==> config.mk <==
export PLATFORM = asap7
export DESIGN_NAME = audio_sample_fetch
export DESIGN_NICKNAME = d
export VERILOG_FILES = /design/src/rtl/audio_sample_fetch.sv
export SDC_FILE = /design/constraint.sdc
export NUM_CORES = 1
export LEC_CHECK = 0
export BUFFER_PORTS_ARGS = -buffer_cell BUFx2_ASAP7_75t_R
export CORE_AREA = 1 1 20.9 21.1
export CORNER = TC
export DETAILED_ROUTE_END_ITERATION = 12
export DIE_AREA = 0 0 21.9 22.1
export GPL_ROUTABILITY_DRIVEN = 1
export PLACE_DENSITY = 0.5
export SLEW_MARGIN = 20
export SYNTH_ARGS = -nofsm -noshare
export SYNTH_HDL_FRONTEND = slang
export SYNTH_SLANG_ARGS = --single-unit
==> constraint.sdc <==
# times in ps, capacitances in fF
create_clock -name clk -period 575 [get_ports clk]
set_input_delay 86.25 -clock clk [delete_from_list [all_inputs] [get_ports clk]]
set_output_delay 86.25 -clock clk [all_outputs]
set_load 1 [all_outputs]
==> src/rtl/audio_sample_fetch.sv <==
// audio_sample_fetch: per-channel audio sample sequencer feeding the sigma-delta DAC.
// Fetches 16-bit words (two signed 8-bit samples, high byte first) over a req/ack
// port, steps samples at a programmable period, loops the buffer and drives an
// offset-binary 8-bit sample.
// Optional feature: define AUDIO_VOLUME_EN to enable the volume multiplier
// (adds one pipeline clock between a sample tick and sample_o).
module audio_sample_fetch #(
  parameter int unsigned ADDR_W   = 16,
  parameter int unsigned LEN_W    = 15,
  parameter int unsigned PERIOD_W = 15
) (
  input  logic                clk,
  input  logic                reset_ni,
  input  logic                start_i,
  input  logic                stop_i,
  input  logic [ADDR_W-1:0]   addr_i,
  input  logic [LEN_W-1:0]    len_i,
  input  logic [PERIOD_W-1:0] period_i,
  input  logic [7:0]          volume_i,
  output logic                mem_req_o,
  output logic [ADDR_W-1:0]   mem_addr_o,
  input  logic                mem_ack_i,
  input  logic [15:0]         mem_data_i,
  output logic                restart_o,
  output logic                underrun_o,
  output logic [7:0]          sample_o
);

  localparam logic [1:0] ST_IDLE = 2'd0;
  localparam logic [1:0] ST_FILL = 2'd1;
  localparam logic [1:0] ST_PLAY = 2'd2;

  localparam logic [7:0] MIDSCALE = 8'h80;

  // Control state
  logic [1:0]          state_q,      state_d;
  logic [ADDR_W-1:0]   start_addr_q, start_addr_d;
  logic [LEN_W-1:0]    len_q,        len_d;
  logic [PERIOD_W-1:0] period_q,     period_d;
  logic [ADDR_W-1:0]   ptr_q,        ptr_d;
  logic [LEN_W-1:0]    count_q,      count_d;
  logic [PERIOD_W-1:0] per_cnt_q,    per_cnt_d;
  logic                req_q,        req_d;
  logic                restart_q,    restart_d;
  logic                underrun_q,   underrun_d;

  // Sample buffers
  logic [15:0]         cur_q,        cur_d;
  logic                sel_lo_q,     sel_lo_d;
  logic [15:0]         next_q,       next_d;
  logic                next_vld_q,   next_vld_d;
  logic                upd_q,        upd_d;

  // Output path
  logic [7:0]          sample_q,     sample_d;
  logic [7:0]          sel_byte;

  logic                ack_ok;
  logic                tick;
  logic                kill;

  // An ack only counts while a request is actually outstanding
  assign ack_ok = mem_ack_i && req_q && (state_q != ST_IDLE);
  assign tick   = (state_q == ST_PLAY) && (per_cnt_q == '0);
  assign kill   = stop_i && !start_i;

  // Register bank for control state and buffers
  always_ff @(posedge clk or negedge reset_ni) begin
    if (!reset_ni) begin
      state_q      <= ST_IDLE;
      start_addr_q <= '0;
      len_q        <= '0;
      period_q     <= '0;
      ptr_q        <= '0;
      count_q      <= '0;
      per_cnt_q    <= '0;
      req_q        <= 1'b0;
      restart_q    <= 1'b0;
      underrun_q   <= 1'b0;
      cur_q        <= '0;
      sel_lo_q     <= 1'b0;
      next_q       <= '0;
      next_vld_q   <= 1'b0;
      upd_q        <= 1'b0;
    end else begin
      state_q      <= state_d;
      start_addr_q <= start_addr_d;
      len_q        <= len_d;
      period_q     <= period_d;
      ptr_q        <= ptr_d;
      count_q      <= count_d;
      per_cnt_q    <= per_cnt_d;
      req_q        <= req_d;
      restart_q    <= restart_d;
      underrun_q   <= underrun_d;
      cur_q        <= cur_d;
      sel_lo_q     <= sel_lo_d;
      next_q       <= next_d;
      next_vld_q   <= next_vld_d;
      upd_q        <= upd_d;
    end
  end

  // Next-state: start/stop, fetch handshake, period counter and sample stepping
  always_comb begin
    state_d      = state_q;
    start_addr_d = start_addr_q;
    len_d        = len_q;
    period_d     = period_q;
    ptr_d        = ptr_q;
    count_d      = count_q;
    per_cnt_d    = per_cnt_q;
    req_d        = req_q;
    restart_d    = 1'b0;
    underrun_d   = underrun_q;
    cur_d        = cur_q;
    sel_lo_d     = sel_lo_q;
    next_d       = next_q;
    next_vld_d   = next_vld_q;
    upd_d        = 1'b0;

    if (start_i) begin
      // Restart wins over stop; any in-flight request is abandoned
      state_d      = ST_FILL;
      start_addr_d = addr_i;
      len_d        = len_i;
      period_d     = period_i;
      ptr_d        = addr_i;
      count_d      = len_i;
      per_cnt_d    = period_i;
      req_d        = 1'b0;
      underrun_d   = 1'b0;
      sel_lo_d     = 1'b0;
      next_vld_d   = 1'b0;
    end else if (stop_i) begin
      state_d    = ST_IDLE;
      req_d      = 1'b0;
      next_vld_d = 1'b0;
    end else begin
      if (ack_ok) begin
        ptr_d     = (count_q == '0) ? start_addr_q : ptr_q + ADDR_W'(1);
        count_d   = (count_q == '0) ? len_q : count_q - LEN_W'(1);
        restart_d = (count_q == '0);
        if (state_q == ST_FILL) begin
          // First word goes straight to the playing buffer
          cur_d     = mem_data_i;
          sel_lo_d  = 1'b0;
          state_d   = ST_PLAY;
          per_cnt_d = period_q;
          upd_d     = 1'b1;
        end else begin
          next_d     = mem_data_i;
          next_vld_d = 1'b1;
        end
      end

      if (state_q == ST_PLAY) begin
        if (tick) begin
          per_cnt_d = period_q;
          upd_d     = 1'b1;
          if (!sel_lo_q) begin
            sel_lo_d = 1'b1;
          end else if (next_vld_q || ack_ok) begin
            // A word arriving on the tick clock is consumed directly
            cur_d      = next_vld_q ? next_q : mem_data_i;
            next_vld_d = 1'b0;
            sel_lo_d   = 1'b0;
          end else begin
            underrun_d = 1'b1;
          end
        end else begin
          per_cnt_d = per_cnt_q - PERIOD_W'(1);
        end
      end

      // Request whenever the next buffer is empty; drop for one clock after an ack
      req_d = (state_d != ST_IDLE) && !next_vld_d && !ack_ok;
    end
  end

  assign sel_byte = sel_lo_q ? cur_q[7:0] : cur_q[15:8];

`ifdef AUDIO_VOLUME_EN
  logic signed [7:0]  s_sel;
  logic signed [15:0] prod;
  logic signed [15:0] shr;
  logic [7:0]         scaled;
  logic [7:0]         scaled_q, scaled_d;
  logic               pv_q,     pv_d;

  // Signed sample times unsigned gain (0x80 = unity), saturated to 8 bits
  always_comb begin
    s_sel = $signed(sel_byte);
    prod  = 16'(s_sel) * 16'($signed({1'b0, volume_i}));
    shr   = prod >>> 7;
    if (shr > 16'sd127) begin
      scaled = 8'h7F;
    end else if (shr < -16'sd128) begin
      scaled = 8'h80;
    end else begin
      scaled = shr[7:0];
    end
  end

  // Two-stage output: scale on the update clock, convert to offset binary next
  always_comb begin
    scaled_d = scaled_q;
    pv_d     = 1'b0;
    sample_d = sample_q;
    if (kill) begin
      sample_d = MIDSCALE;
    end else begin
      if (upd_q) begin
        scaled_d = scaled;
        pv_d     = 1'b1;
      end
      if (pv_q) begin
        sample_d = scaled_q ^ MIDSCALE;
      end
    end
  end

  // Output pipeline registers
  always_ff @(posedge clk or negedge reset_ni) begin
    if (!reset_ni) begin
      scaled_q <= '0;
      pv_q     <= 1'b0;
      sample_q <= MIDSCALE;
    end else begin
      scaled_q <= scaled_d;
      pv_q     <= pv_d;
      sample_q <= sample_d;
    end
  end
`else
  logic unused_volume;
  assign unused_volume = ^volume_i;

  // Single-stage output: selected byte converted to offset binary
  always_comb begin
    sample_d = sample_q;
    if (kill) begin
      sample_d = MIDSCALE;
    end else if (upd_q) begin
      sample_d = sel_byte ^ MIDSCALE;
    end
  end

  // Output sample register
  always_ff @(posedge clk or negedge reset_ni) begin
    if (!reset_ni) begin
      sample_q <= MIDSCALE;
    end else begin
      sample_q <= sample_d;
    end
  end
`endif

  assign mem_req_o  = req_q;
  assign mem_addr_o = ptr_q;
  assign restart_o  = restart_q;
  assign underrun_o = underrun_q;
  assign sample_o   = sample_q;

endmodule

After elaboration in Yosys (flattened, before gate mapping) --
Cells that the tools add are included.
Word-level totals: bits of input ports 75, output and inout port bits 27, register bits 140, logic and storage cells 118
Cells by class: equal/unequal tests 4, reduce and logical (&&, ||, !) cells 26, bitwise logic cells 4, $add $sub $neg 3, mux-type cells 65
Operator list (number):
- $mux W16 | 11
- $mux W15 | 10
- $mux W1 | 35
- $logic_not A15 Y1 | 2
- $sub A15 B1 Y15 const B | 2
- $mux W8 | 3
- $add A16 B1 Y16 const B | 1
- $reduce_bool A2 Y1 | 7
- $mux W2 | 6
- $logic_and A1 B1 Y1 | 6
- $reduce_bool A3 Y1 | 2
- $reduce_and A5 Y1 | 1
- $ne A2 B2 Y1 const B | 2
- $not A1 Y1 | 4
- $reduce_and A2 Y1 | 2
- $reduce_and A4 Y1 | 1
- $logic_not A1 Y1 | 3
- $reduce_and A3 Y1 | 1
- $eq A2 B1 Y1 const B | 1
- $eq A2 B2 Y1 const B | 1
- $logic_or A1 B1 Y1 | 1

Longest topological paths before layout --
Gate-level depths: netlist of the first run.
word-level depth 14, mapped depth 8

Least setup slack after synthesis of the first run --
No wires, ideal clock.
path kind flip-flop to flip-flop, start register per_cnt_q[1], end register cur_q[10], period minus slack after synthesis 309.7 ps, path slack 265.3 ps, cell stages (with the launch flop) 8, setup time 27.6 ps, required time 547.4 ps, data arrival time 282.1 ps, cell sequence DFFASRHQNx1 > AND4x2 > NAND3x2 > OR5x1 > AO21x1 > BUFx6f > BUFx12f > AOI221x1
Between the ends: word-level cells in the longest chain between the ends 4
Ends and longest elaborated chain:
- start, declared | line 42 | logic [PERIOD_W-1:0] per_cnt_q, per_cnt_d;
- start signal, assigned | line 92 | per_cnt_q <= per_cnt_d;
- $logic_not A15 Y1 | line 64 | assign tick = (state_q == ST_PLAY) && (per_cnt_q == '0);
- $logic_and A1 B1 Y1 | line 64
- $mux W16 | line 158 | if (tick) begin
- $mux W16 | line 157 | if (state_q == ST_PLAY) begin
- end signal, assigned | line 96 | cur_q <= cur_d;
- end, declared | line 48 | logic [15:0] cur_q, cur_d;
Every way passes these cells. A chain may end at the register's enable or synchronous reset.

Worst setup path after layout of the first run --
start register per_cnt_q[1], end register cur_q[7]
Same word-level chain as after synthesis.

==> metrics.md, run 1 <==
| Metric | Value |
|---|---|
| Status | completed |
| Synth top area cells | DFFASRHQNx1, AO21x1, NAND2x1, OA211x2, OA21x2 |
| Largest family of logic cells by synthesized area | compound AO/OA/AOI/OAI gates |
| HP Start | period_i[0] |
| Pwr Density | slightly above 5000 mW/mm² |
| Slew @ Worst Pin | roughly 230 ps |
| Skew final | a little under 6 ps |
| Cell taking the most area after synthesis | DFFASRHQNx1 |
| Final hold vios | 0 |
| DP HPWL | roughly 1800 µm |
| Max Root-Sink Buffers | 2 |
| Clock latency on the worst-skew pair | a little under 90 ps |
| # fillers | roughly 2000 |
| WHS | between 15 and 20 ps |
| Fraction of layout cells with a size suffix above 1 | between 30% and 40% |
| Drc violations | 0 |
| DRT Pass-1 Iters | 4 |
| Lkg Pwr | around 90 nW |
| Via density | between 7 and 8 |
| Antenna-violating nets left | 0 |
| Worst Setup Start Kind | flop |
| Global-route wire length before repair | between 4000 and 5000 µm |
| Slowest cell on crit path | DFFASRHQNx1 |
| Worst-path clk slew | ~15 ps |
| Worst r2r src | per_cnt_q[1]$_DFFE_PN0P_ |
| Compound-gate portion of the synthesized area | 24.49% |
| Most frequent cell after synthesis | DFFASRHQNx1 |
| Worst rel slew slack | between 20% and 30% |
| Remaining global-route overflow | 0 |
| Synth Register Bits | 140 |
| Vias in the first global route | 7389 |
| Core Rows | 74 |
| Starting density of the core | between 20 and 30% |
| Seq/Total Area, Yosys | around 45% |
| Reg2reg end | cur_q[7]$_DFFE_PN0P_ |
| Worst R2R Path Depth | 5 |
| Setup TNS | 0 ps |
| IO Pins | between 100 and 150 |
| Clock sinks | 140 |
| Critical path's largest stage delay | 78 ps |
| Synth cell count leaders | DFFASRHQNx1, INVx1, AO21x1, NAND2x1 |
| CTS root buf | BUFx4 |
| Post-CTS Setup Inserts | 0 |
| Hold Crit Class | in -> reg |
| Ys flop type | DFFASRHQNx1 |
| Largest net degree at the start of global routing | 94 |
| WL/cell | between 2 and 2.5 µm |
| Worst-path cell chain | AND4x2 > NAND3x2 > OR5x1 > AO21x1 > AOI221x1 |
| CP endpoint kind | flop |
| Crit path DAT | 417 ps |
| Gpl congestion | 0.5545 |
| Share of the synthesized area in the top cell type | 45.25% |
| Layout Cells excl Fill | between 1000 and 1500 |
| DIE HEIGHT | about 22 µm |
| DR iter-0 viols | 171 |
| Simple-gate area share of the yosys netlist | between 20% and 30% |
| Post-Synthesis Cell Area | 117.3 µm² |
| MaxCap Viol Count | 0 |
| Adder-cell share of the synthesized area | 0% |
| Final nets | ~1100 |
| Core ar. | just under 400 µm² |
| WP data required | between 600 and 700 ps |
| Hold_buf cts | 0 |
| Die width | approximately 22 µm |
| Count of final setup violators | 0 |
| H-Tree Depth | 4 |
| Final period util | between 60 and 70% |
| FFs w/ async S/R, synth | between 90% and 100% |
| Unrepaired setup endpoints after global routing | no |
| Routed via count | around 8200 |
| End of the worst hold path | per_cnt_q[0]$_DFFE_PN0P_ |
| Minimum clock period | between 300 and 400 ps |
| R2r setup slk | about 220 ps |
| Avg Cell Area, Syn | around 0.15 µm² |
| TritonCTS buffer count | 17 |
| TritonCTS clock tree | built |
| Post-CTS resize count | 0 |
| Area Growth Syn to Fin | 16.15% |
| Total wire length | 2660 µm |
| Die area | between 400 and 500 µm² |
| GRT Util Overall | roughly 6.8% |
| WP buf/inv | 0 |
| Synth unique cells | 44 |
| DP Cell Count | 1135 |
| Crit path max fanout | 16 |
| Number of cells on the worst hold path | 3 |
| CP delay by family, top | simple AND/OR/NAND/NOR gates |
| Fin. max-slew vios | 0 |
| Post-synthesis xor/xnor area fraction | 3.021% |
| Synthesis Warnings | 1 |
| Port Buf Inserts | 93 |
| Worst vdd ir | ~2000 µV |
| Post-Syn Instances | between 700 and 800 |
| Ant. Diodes | 0 |
| Critical Setup Path Class | reg -> reg |
| Max Clk Rate | 2806 MHz |
-- stage by stage --
stage | utilization (%) | setup slack [ps] | power (mW) | area (µm²)
5_1_grt | 34.31 | 204.5 | 0.7279 | 136.2
3_5_place_dp | 33.03 | 195.3 | 0.4250 | 131.2
4_1_cts | 34.31 | 219.0 | 0.7085 | 136.2
3_3_place_gp | 33.03 | 198.3 | 0.4246 | 131.2
2_1_floorplan | - | 265.3 | 0.3926 | 123.4
6_report | 34.31 | 218.7 | 0.7040 | 136.2
-- how the worst max path moves through the flow --
stage / cells after the start / slack (ps) / endpoint / from
2_1_floorplan: 7 / 265 / cur_q[10]$_DFFE_PN0P_ / per_cnt_q[1]$_DFFE_PN0P_
3_3_place_gp: 6 / 198 / per_cnt_q[10]$_DFFE_PN0P_ / start_i
5_1_grt: 5 / 204 / cur_q[13]$_DFFE_PN0P_ / per_cnt_q[1]$_DFFE_PN0P_
3_5_place_dp: 6 / 195 / per_cnt_q[10]$_DFFE_PN0P_ / start_i
6_report: 5 / 219 / cur_q[7]$_DFFE_PN0P_ / per_cnt_q[1]$_DFFE_PN0P_
4_1_cts: 5 / 219 / cur_q[7]$_DFFE_PN0P_ / per_cnt_q[1]$_DFFE_PN0P_
-- worst min-delay path, cell delays in order --
cell,delay (ps)
BUFx2,16
INVx1,8
OAI22x1,8
-- layout make-up --
type	count	area, µm²	share of cell area (%)
Tap cell	148	4.316	3.168
Clock buffer	27	4.739	3.478
Clock inverter	4	0.3353	0.2461
Inverter	85	3.747	2.750
Timing Repair Buffer	99	7.465	5.479
Multi-Input combinational cell	523	56.44	41.43
Tie cell	140	6.124	4.495
Sequential cell	140	53.07	38.96
-- routing by layer --
metal / routed length [µm] / GRT usage, % / part of all wire (%) / vias up
M2: 1178 / 16.00 / 44 / 4750
M3: 1255 / 13.07 / 47 / 294
M1: - / - / - / 3066
M4: 148 / 2.186 / 5.6 / 61
M7: 0 / 0 / 0 / -
M6: 0 / 0 / 0 / 0
M5: 78 / 2.041 / 2.9 / 0
-- registers in the layout, summed over array words and instances, names as in the netlist, 2 cells and up --
| signal | count |
|---|---|
| count_q | 15 |
| cur_q | 16 |
| len_q | 15 |
| mem_addr_o | 16 |
| next_q | 16 |
| per_cnt_q | 15 |
| period_q | 15 |
| sample_o | 8 |
| start_addr_q | 16 |
| state_q | 2 |
-- where the power goes --
group          switching (mW)  internal, mW
clock                   0.117         0.167
combinational          0.0631        0.0625
sequential             0.0273         0.267
-- layout by cell type (no fill, tap or decap), types with 4 or more instances in the layout --
master	netlist	routed
AND2x2	44	44
AOI21x1	9	9
OR4x1	16	16
BUFx8	0	5
OR5x1	4	4
BUFx3	4	5
AOI221x1	18	18
OAI21x1	20	20
NOR2x1	42	42
AO21x1	74	74
OR3x1	10	10
INVx1	84	83
BUFx10	0	17
AO221x1	18	18
OR2x2	21	21
AND4x1	16	16
AND3x1	18	18
TIEHIx1	1	140
NAND2x1	69	69
AND4x2	5	5
DFFASRHQNx1	140	140
XNOR2x2	19	19
BUFx2	37	95
OA21x2	44	44
AOI211x1	4	4
OA211x2	41	41
-- kinds of logic (layout without fill, tap and decap cells) --
kind of cell    count (synthesis)  count (layout)
compound gates                245             245
xor+xnor                       22              22
buf+inv                       132             215
flops                         140             140
other cells                     1             140
simple gates                  256             256
No activity file was read; power rests on OpenSTA's default activity.
==> inputs of run 2 (changes only) <==
--- a/config.mk
+++ b/config.mk
@@ -5,13 +5,14 @@
 export SDC_FILE = /design/constraint.sdc
 export NUM_CORES = 1
 export LEC_CHECK = 0
+export ABC_AREA = 1
 export BUFFER_PORTS_ARGS = -buffer_cell BUFx2_ASAP7_75t_R
-export CORE_AREA = 1 1 20.9 21.1
+export CORE_AREA = 1 1 21.5 21.7
 export CORNER = TC
 export DETAILED_ROUTE_END_ITERATION = 12
-export DIE_AREA = 0 0 21.9 22.1
+export DIE_AREA = 0 0 22.5 22.7
 export GPL_ROUTABILITY_DRIVEN = 1
-export PLACE_DENSITY = 0.5
+export PLACE_DENSITY = 0.52
 export SLEW_MARGIN = 20
 export SYNTH_ARGS = -nofsm -noshare
 export SYNTH_HDL_FRONTEND = slang
==> constraint.sdc (replaced) <==
# times in ps, capacitances in fF
create_clock -name clk -period 290 [get_ports clk]
set_input_delay 43.5 -clock clk [delete_from_list [all_inputs] [get_ports clk]]
set_output_delay 43.5 -clock clk [all_outputs]
set_load 1 [all_outputs]
==> run 2 against run 1 <==
Net effect: the run now ends with setup timing unresolved; register-to-register slack lost 220 ps; synthesized area grew 5.7%; die area grew 5.5%; sequential share of layout area shrank 5.9 points; via count grew 9.4%; hold slack lost 11 ps; first-iteration DRC count shrank 30%.
==> metrics.md, run 2 <==
| Metric | Value |
|---|---|
| Status | complete, but fails checks |
| Failing checks | setup timing |
| Hold Crit Class | in -> reg |
| Via density | 6.098 (-13%) |
| Worst r2r src | per_cnt_q[9]$_DFFE_PN0P_ |
| Setup WS pre-CTS | -0.8070 ps (-196.1 ps) |
| Final nets | 1376 (+27%) |
| Crit path max fanout | 6 (-10) |
| Vias in the first global route | 8464 (+15%) |
| Core Rows | 76 (+2.7%) |
| Area after DPL | 145.9 µm² (+11%) |
| Worst vdd ir | 3836 µV (+91%) |
| Final period util | 100.6% (+39 points) |
| TritonCTS buffer count | 17 (unchanged) |
| Post-Syn Instances | 899 (+13%) |
| Synthesis Warnings | 1 (unchanged) |
| Count of final setup violators | 5 (+5) |
| Area Growth Syn to Fin | 29.60% |
| Clock sinks | 140 (unchanged) |
| Port Buf Inserts | 93 (unchanged) |
| Fraction of layout cells with a size suffix above 1 | 35.24% (+3.6 points) |
| Setup TNS | -4.423 ps (-4.423 ps) |
| Most frequent cell after synthesis | DFFASRHQNx1 |
| CP endpoint kind | flop |
| Post-Synthesis Cell Area | 124.0 µm² (+5.7%) |
| WHS | 7.147 ps (-11.49 ps) |
| DP Cell Count | 1314 (+16%) |
| Max Root-Sink Buffers | 2 (unchanged) |
| Final hold vios | 0 (unchanged) |
| MaxCap Viol Count | 0 (unchanged) |
| Clock latency on the worst-skew pair | 87 ps (about the same) |
| Ant. Diodes | 0 (unchanged) |
| GRT Util Overall | 6.513% (-0.27 points) |
| DP HPWL | 1884 µm (+4.4%) |
| Share of the synthesized area in the top cell type | 42.81% (-2.4 points) |
| Avg Cell Area, Syn | 0.1379 µm² (-6.4%) |
| Total wire length | 2621 µm (-1.5%) |
| Gpl congestion | 0.5330 (-3.9%) |
| Ys flop type | DFFASRHQNx1 |
| CTS root buf | BUFx4 |
| Layout Cells excl Fill | 1466 (+26%) |
| WP data required | 368 ps (-268 ps) |
| TritonCTS clock tree | built |
| H-Tree Depth | 4 (unchanged) |
| Number of cells on the worst hold path | 4 (+1) |
| Synth cell count leaders | DFFASRHQNx1, NAND2x1, INVx1, AO21x1, NOR2x1 |
| Routed M2 length | 1123 µm (-4.7%) |
| Seq. cell area | 53.07 µm² (unchanged) |
| DR WL M4 | 165 µm (+11%) |
| Seq/Total Area, Yosys | 42.81% (-2.4 points) |
| DIE HEIGHT | 22.70 µm (+2.7%) |
| Synth top area cells | DFFASRHQNx1, NAND2x1, AO21x1, NOR2x1, OAI21x1 |
| CP Launch Point | per_cnt_q[9]$_DFFE_PN0P_ |
| FFs w/ async S/R, synth | 100.0% (unchanged) |
| DR iter-0 viols | 119 (-30%) |
| Minimum clock period | 291.6 ps (-64.69 ps) |
| Total Power | 1.458 mW (+110%) |
| Crit path DAT | 370 ps (-48 ps) |
| Remaining global-route overflow | 0 (unchanged) |
| Lkg Pwr | 119.9 nW (+33%) |
| Die area | 510.8 µm² (+5.5%) |
| Routed via count | 8939 (+9.4%) |
| WL/cell | 1.788 µm (-22%) |
| Core ar. | 420.0 µm² (+5.8%) |
| # fillers | 2147 (+10%) |
| HP Start | mem_ack_i |
| Largest net degree at the start of global routing | 59 (-37%) |
| Most common cell after layout, fill and taps aside | BUFx2 |
| Slew @ Worst Pin | 155.9 ps (-69.80 ps) |
| Worst rel slew slack | 51.29% (+22 points) |
| Max Clk Rate | 3429 MHz (+22%) |
| Fin. max-slew vios | 0 (unchanged) |
| Commonest non-fill, non-tap cells in the layout | BUFx2, DFFASRHQNx1, TIEHIx1 |
| Worst-path clk slew | 16 ps (about the same) |
| WL M3 | 1260 µm (+0.40%) |
| Synth Register Bits | 140 (unchanged) |
| Setup ws final | -1.630 ps (-220.3 ps) |
| Finished Cell Area | 160.7 µm² (+18%) |
| Drc violations | 0 (unchanged) |
| Worst Setup Start Kind | flop |
| Die width | 22.50 µm (+2.7%) |
| Skew final | 5.880 ps (-0.06906 ps) |
| Critical Setup Path Class | reg -> reg |
| Unrepaired setup endpoints after global routing | yes |
| Global-route wire length before repair | 4250 µm (+3.7%) |
| Cell taking the most area after synthesis | DFFASRHQNx1 |
| Pwr Density | 9077 mW/mm² (+76%) |
| Finished Core Util | 38.26% (+3.9 points) |
| Synth unique cells | 31 (-30%) |
| Multi-input gate area | 63.28 µm² (+12%) |
| Antenna-violating nets left | 0 (unchanged) |
| Starting density of the core | 29.52% (about the same) |
| IO Pins | 102 (unchanged) |
| Worst R2R Path Depth | 10 (+5) |
| DRT Pass-1 Iters | 3 (-1) |
-- run 2: changes by cell type after synthesis, sizes merged, moves of 14 or more --
cell,delta
AND4,-21
AOI21,+49
AOI221,-18
INV,+22
AO221,-18
OA211,-41
NAND2,+64
AO21,+29
XNOR2,-14
XOR2,+18
OAI21,+41
NOR2,+43
OR2,-21
-- run 2: layout make-up --
type                            instances  share of cell area, %
Tap cell                              152                  2.759
Tie cell                              140                  3.812
Inverter                              107                  2.949
Multi-Input combinational cell        610                  39.39
Sequential cell                       140                  33.03
Timing Repair Buffer                  285                  14.64
Clock inverter                         10                 0.7079
Clock buffer                           22                  2.713
-- run 2: what timing repair did --
action / 4_1_cts / 5_1_grt
pin swaps: 5 / 18
endpoints found under the hold margin: 144 / 1
setup buffers: 2 / 9
cloned: 1 / 1
resized for setup: 2 / 6
setup endpoints to repair: 15 / 42
hold buffers: 106 / 1
-- run 2: metal layers --
layer  track usage (%)  vias up  share of wire, %
M1                   -     3568                 -
M2               15.57     4994                43
M3               12.58      319                48
M4               1.822       58               6.3
M5               1.965        0               2.7
M6                   0        0                 0
M7                   0        -                 0
-- run 2: worst paths after layout --
path | to | slack, ps
min | mem_req_o$_DFF_PN0_ | 7
max | cur_q[12]$_DFFE_PN0P_ | -2
min in group asynchronous | sample_o[7]$_DFFE_PN1P_ | 23
max reg2reg | cur_q[12]$_DFFE_PN0P_ | -2
max in group asynchronous | sample_o[2]$_DFFE_PN0P_ | 167
min reg2reg | start_addr_q[4]$_DFFE_PN0P_ | 56
-- run 2: power by group --
| group | leakage, nW | internal, mW | total [mW] | switching [mW] |
|---|---|---|---|---|
| Clock | 7.59 | 0.328 | 0.580 | 0.252 |
| Sequential | 24.2 | 0.486 | 0.518 | 0.0311 |
| Combinational | 88.2 | 0.176 | 0.361 | 0.184 |
-- run 2: worst max-delay path, cell delays in order (launching register included) --
cell and delay [ps]:
DFFASRHQNx1 68, NAND2x1 23, NOR2x1 22, NAND2x2 16
BUFx3 23, NOR3x2 16, NAND3x2 26, AOI21x1 23
BUFx10 33, NAND2x2 18, NAND2x2 8
-- run 2: kinds of logic (layout without fill, tap and decap cells) --
kind of cell	count (synthesis)	count (layout)	share of synthesized area, %
other	1	140	0.03529
AOI/OAI and AO/OA	277	277	23.62
buffers and inverters	148	424	6.610
DFF	140	140	42.81
and+or+nand+nor	307	307	23.56
xor gates and xnor gates	26	26	3.364
==> inputs of run 3 (changes only) <==
--- a/config.mk
+++ b/config.mk
@@ -13,6 +13,7 @@
 export DIE_AREA = 0 0 22.5 22.7
 export GPL_ROUTABILITY_DRIVEN = 1
 export PLACE_DENSITY = 0.52
+export REMOVE_ABC_BUFFERS = 1
 export SLEW_MARGIN = 20
 export SYNTH_ARGS = -nofsm -noshare
 export SYNTH_HDL_FRONTEND = slang
==> run 3 against run 2 <==
Net effect: core utilization barely moved; non-clock buffer count grew 4; die area unchanged; the flow still finishes with violations (setup timing); register-to-register slack worse by 4 ps; hold slack improved by 1.1 ps; critical endpoint is now per_cnt_q[7]$_DFFE_PN0P_.
==> metrics.md, run 3 (synthesis results as in run 2) <==
| Metric | Value |
|---|---|
| Die area | 510.8 µm² (unchanged) |
| Routed via count | 9029 (+1.0%) |
| Crit path max fanout | 20 (+14) |
| Hold Crit Class | in -> reg |
| Worst Setup Start Kind | flop |
| Fraction of layout cells with a size suffix above 1 | 35.31% (+0.072 points) |
| Commonest non-fill, non-tap cells in the layout | BUFx2, DFFASRHQNx1, TIEHIx1 |
| DP HPWL | 1892 µm (+0.43%) |
| DR iter-0 viols | 176 (+48%) |
| Critical path's largest stage delay | 61 ps (-7 ps) |
| WP data required | 357 ps (-11 ps) |
| Core Rows | 76 (unchanged) |
| Finished Core Util | 38.26% (about the same) |
| Global-route wire length before repair | 4330 µm (+1.9%) |
| Largest net degree at the start of global routing | 56 (-5.1%) |
| Core ar. | 420.0 µm² (unchanged) |
| Crit path DAT | 363 ps (-7 ps) |
| Highest routed layer | M5 |
| Critical Setup Path Class | reg -> reg |
| Starting density of the core | 29.52% (unchanged) |
| Most common cell after layout, fill and taps aside | BUFx2 |
| Max Clk Rate | 3379 MHz (-1.5%) |
| Antenna-violating nets left | 0 (unchanged) |
| Area Growth Syn to Fin | 29.63% (about the same) |
| CP endpoint kind | flop |
| DP Cell Count | 1326 (+0.91%) |
| Max Root-Sink Buffers | 2 (unchanged) |
| Skew final | 6.352 ps (+0.4717 ps) |
| CP delay by family, top | simple AND/OR/NAND/NOR gates |
| Lkg Pwr | 119.7 nW (-0.17%) |
| Worst-path cell chain | INVx2 > NAND2x1 > INVx1 > AND3x1 > INVx2 > NAND2x1 > NAND2x1 > BUFx10 > AND2x2 > AOI21x1 |
| Failing checks | setup timing |
| DRT Pass-1 Iters | 4 (+1) |
| Clock latency on the worst-skew pair | 88 ps (about the same) |
| Worst R2R Path Depth | 10 (unchanged) |
| IO Pins | 102 (unchanged) |
| Final period util | 102.0% (+1.5 points) |
| GRT Util Overall | 6.687% (+0.17 points) |
| MaxCap Viol Count | 0 (unchanged) |
| Worst vdd ir | 3383 µV (-12%) |
| Total Power | 1.446 mW (-0.85%) |
| Final nets | 1380 (+0.29%) |
| DIE HEIGHT | 22.70 µm (unchanged) |
| Minimum clock period | 295.9 ps (+4.312 ps) |
| Clock sinks | 140 (unchanged) |
| CTS root buf | BUFx4 |
| Gpl congestion | 0.5382 (+0.98%) |
| WL/cell | 1.833 µm (+2.5%) |
| Number of stages on the worst setup path | 10 (unchanged) |
| Worst-path clk slew | 17 ps (about the same) |
| Total wire length | 2692 µm (+2.7%) |
| Worst rel slew slack | 46.61% (-4.7 points) |
| Via density | 6.146 (+0.80%) |
| Slowest cell on crit path | DFFASRHQNx1 |
| WHS | 8.197 ps (+1.050 ps) |
| Ant. Diodes | 0 (unchanged) |
| Count of final setup violators | 3 (-2) |
| H-Tree Depth | 4 (unchanged) |
| Die width | 22.50 µm (unchanged) |
| Slew @ Worst Pin | 170.8 ps (+14.97 ps) |
| Layout Cells excl Fill | 1469 (+0.20%) |
| Routed M2 length | 1173 µm (+4.5%) |
| Crit path top cell by count | NAND2x1 |
| Status | complete, but fails checks |
| WP buf/inv | 4 (+2) |
| Number of cells on the worst hold path | 4 (unchanged) |
| Vias in the first global route | 8571 (+1.3%) |
| Unrepaired setup endpoints after global routing | yes |
| DR WL M4 | 154 µm (-6.7%) |
| Final hold vios | 0 (unchanged) |
| Drc violations | 0 (unchanged) |
| Setup ws final | -5.942 ps (-4.312 ps) |
| Port Buf Inserts | 93 (unchanged) |
| Fin. max-slew vios | 0 (unchanged) |
| TritonCTS clock tree | built |
| Pwr Density | 8998 mW/mm² (-0.87%) |
| Remaining global-route overflow | 0 (unchanged) |
| WL M3 | 1303 µm (+3.4%) |
| TritonCTS buffer count | 17 (unchanged) |
==> run 3: cell types whose count changed in the layout (fill, tap and decap cells not counted), sizes merged <==
cell and change:
BUF +3
==> run 3: final cells by class <==
cell class / count / area [µm²]
Clock buffer: 21 / 4.126
Clock inverter: 10 / 1.181
Fill cell: 2138 / 259.3
Inverter: 107 / 4.739
Multi-Input combinational cell: 610 / 63.13
Sequential cell: 140 / 53.07
Tap cell: 152 / 4.432
Tie cell: 140 / 6.124
Timing Repair Buffer: 289 / 23.88
==> run 3: worst paths after layout <==
kind	startpoint	slack, ps	endpoint
max	mem_req_o$_DFF_PN0_	-6	per_cnt_q[7]$_DFFE_PN0P_
min reg2reg	start_addr_q[5]$_DFFE_PN0P_	56	start_addr_q[5]$_DFFE_PN0P_
max in group asynchronous	reset_ni	172	len_q[9]$_DFFE_PN0P_
min	mem_ack_i	8	mem_req_o$_DFF_PN0_
min in group asynchronous	reset_ni	10	sample_o[7]$_DFFE_PN1P_
max reg2reg	mem_req_o$_DFF_PN0_	-6	per_cnt_q[7]$_DFFE_PN0P_
==> run 3: per-layer routing <==
layer | vias up | global-route usage, %
M3 | 299 | 13.32
M7 | - | 0
M5 | 0 | 1.663
M4 | 64 | 1.875
M2 | 5090 | 15.81
M1 | 3576 | -
M6 | 0 | 0
==> run 3: power by group <==
group | internal (mW) | leakage [nW] | switching (mW) | total (mW)
clock network | 0.312 | 7.31 | 0.254 | 0.566
registers | 0.486 | 24.2 | 0.0295 | 0.516
logic | 0.178 | 88.2 | 0.186 | 0.364
==> run 3: what timing repair did <==
item / in CTS / in global routing
hold buffers: 106 / 0
hold endpoints to repair: 147 / 0
cloned: 0 / 0
gates resized for setup: 0 / 10
endpoints found under the setup margin: 6 / 38
setup buffers: 0 / 6
pin swaps: 1 / 5
==> run 3: tightest hold or removal path, cell delays in order <==
cell	delay (ps)
BUFx2	17
NAND2x1	12
BUFx3	20
AND3x1	16
==> run 3: per-stage QoR <==
stage | setup WS (ps) | setup TNS [ps] | cell area (µm²)
3_5_place_dp | 1.388 | 0 | 146.5
4_1_cts | 0.5038 | 0 | 159.6
5_1_grt | -18.36 | -265.4 | 160.7
6_report | -5.942 | -17.56 | 160.7
3_3_place_gp | 2.171 | 0 | 146.5
2_1_floorplan | -161.8 | -6956 | 126.6
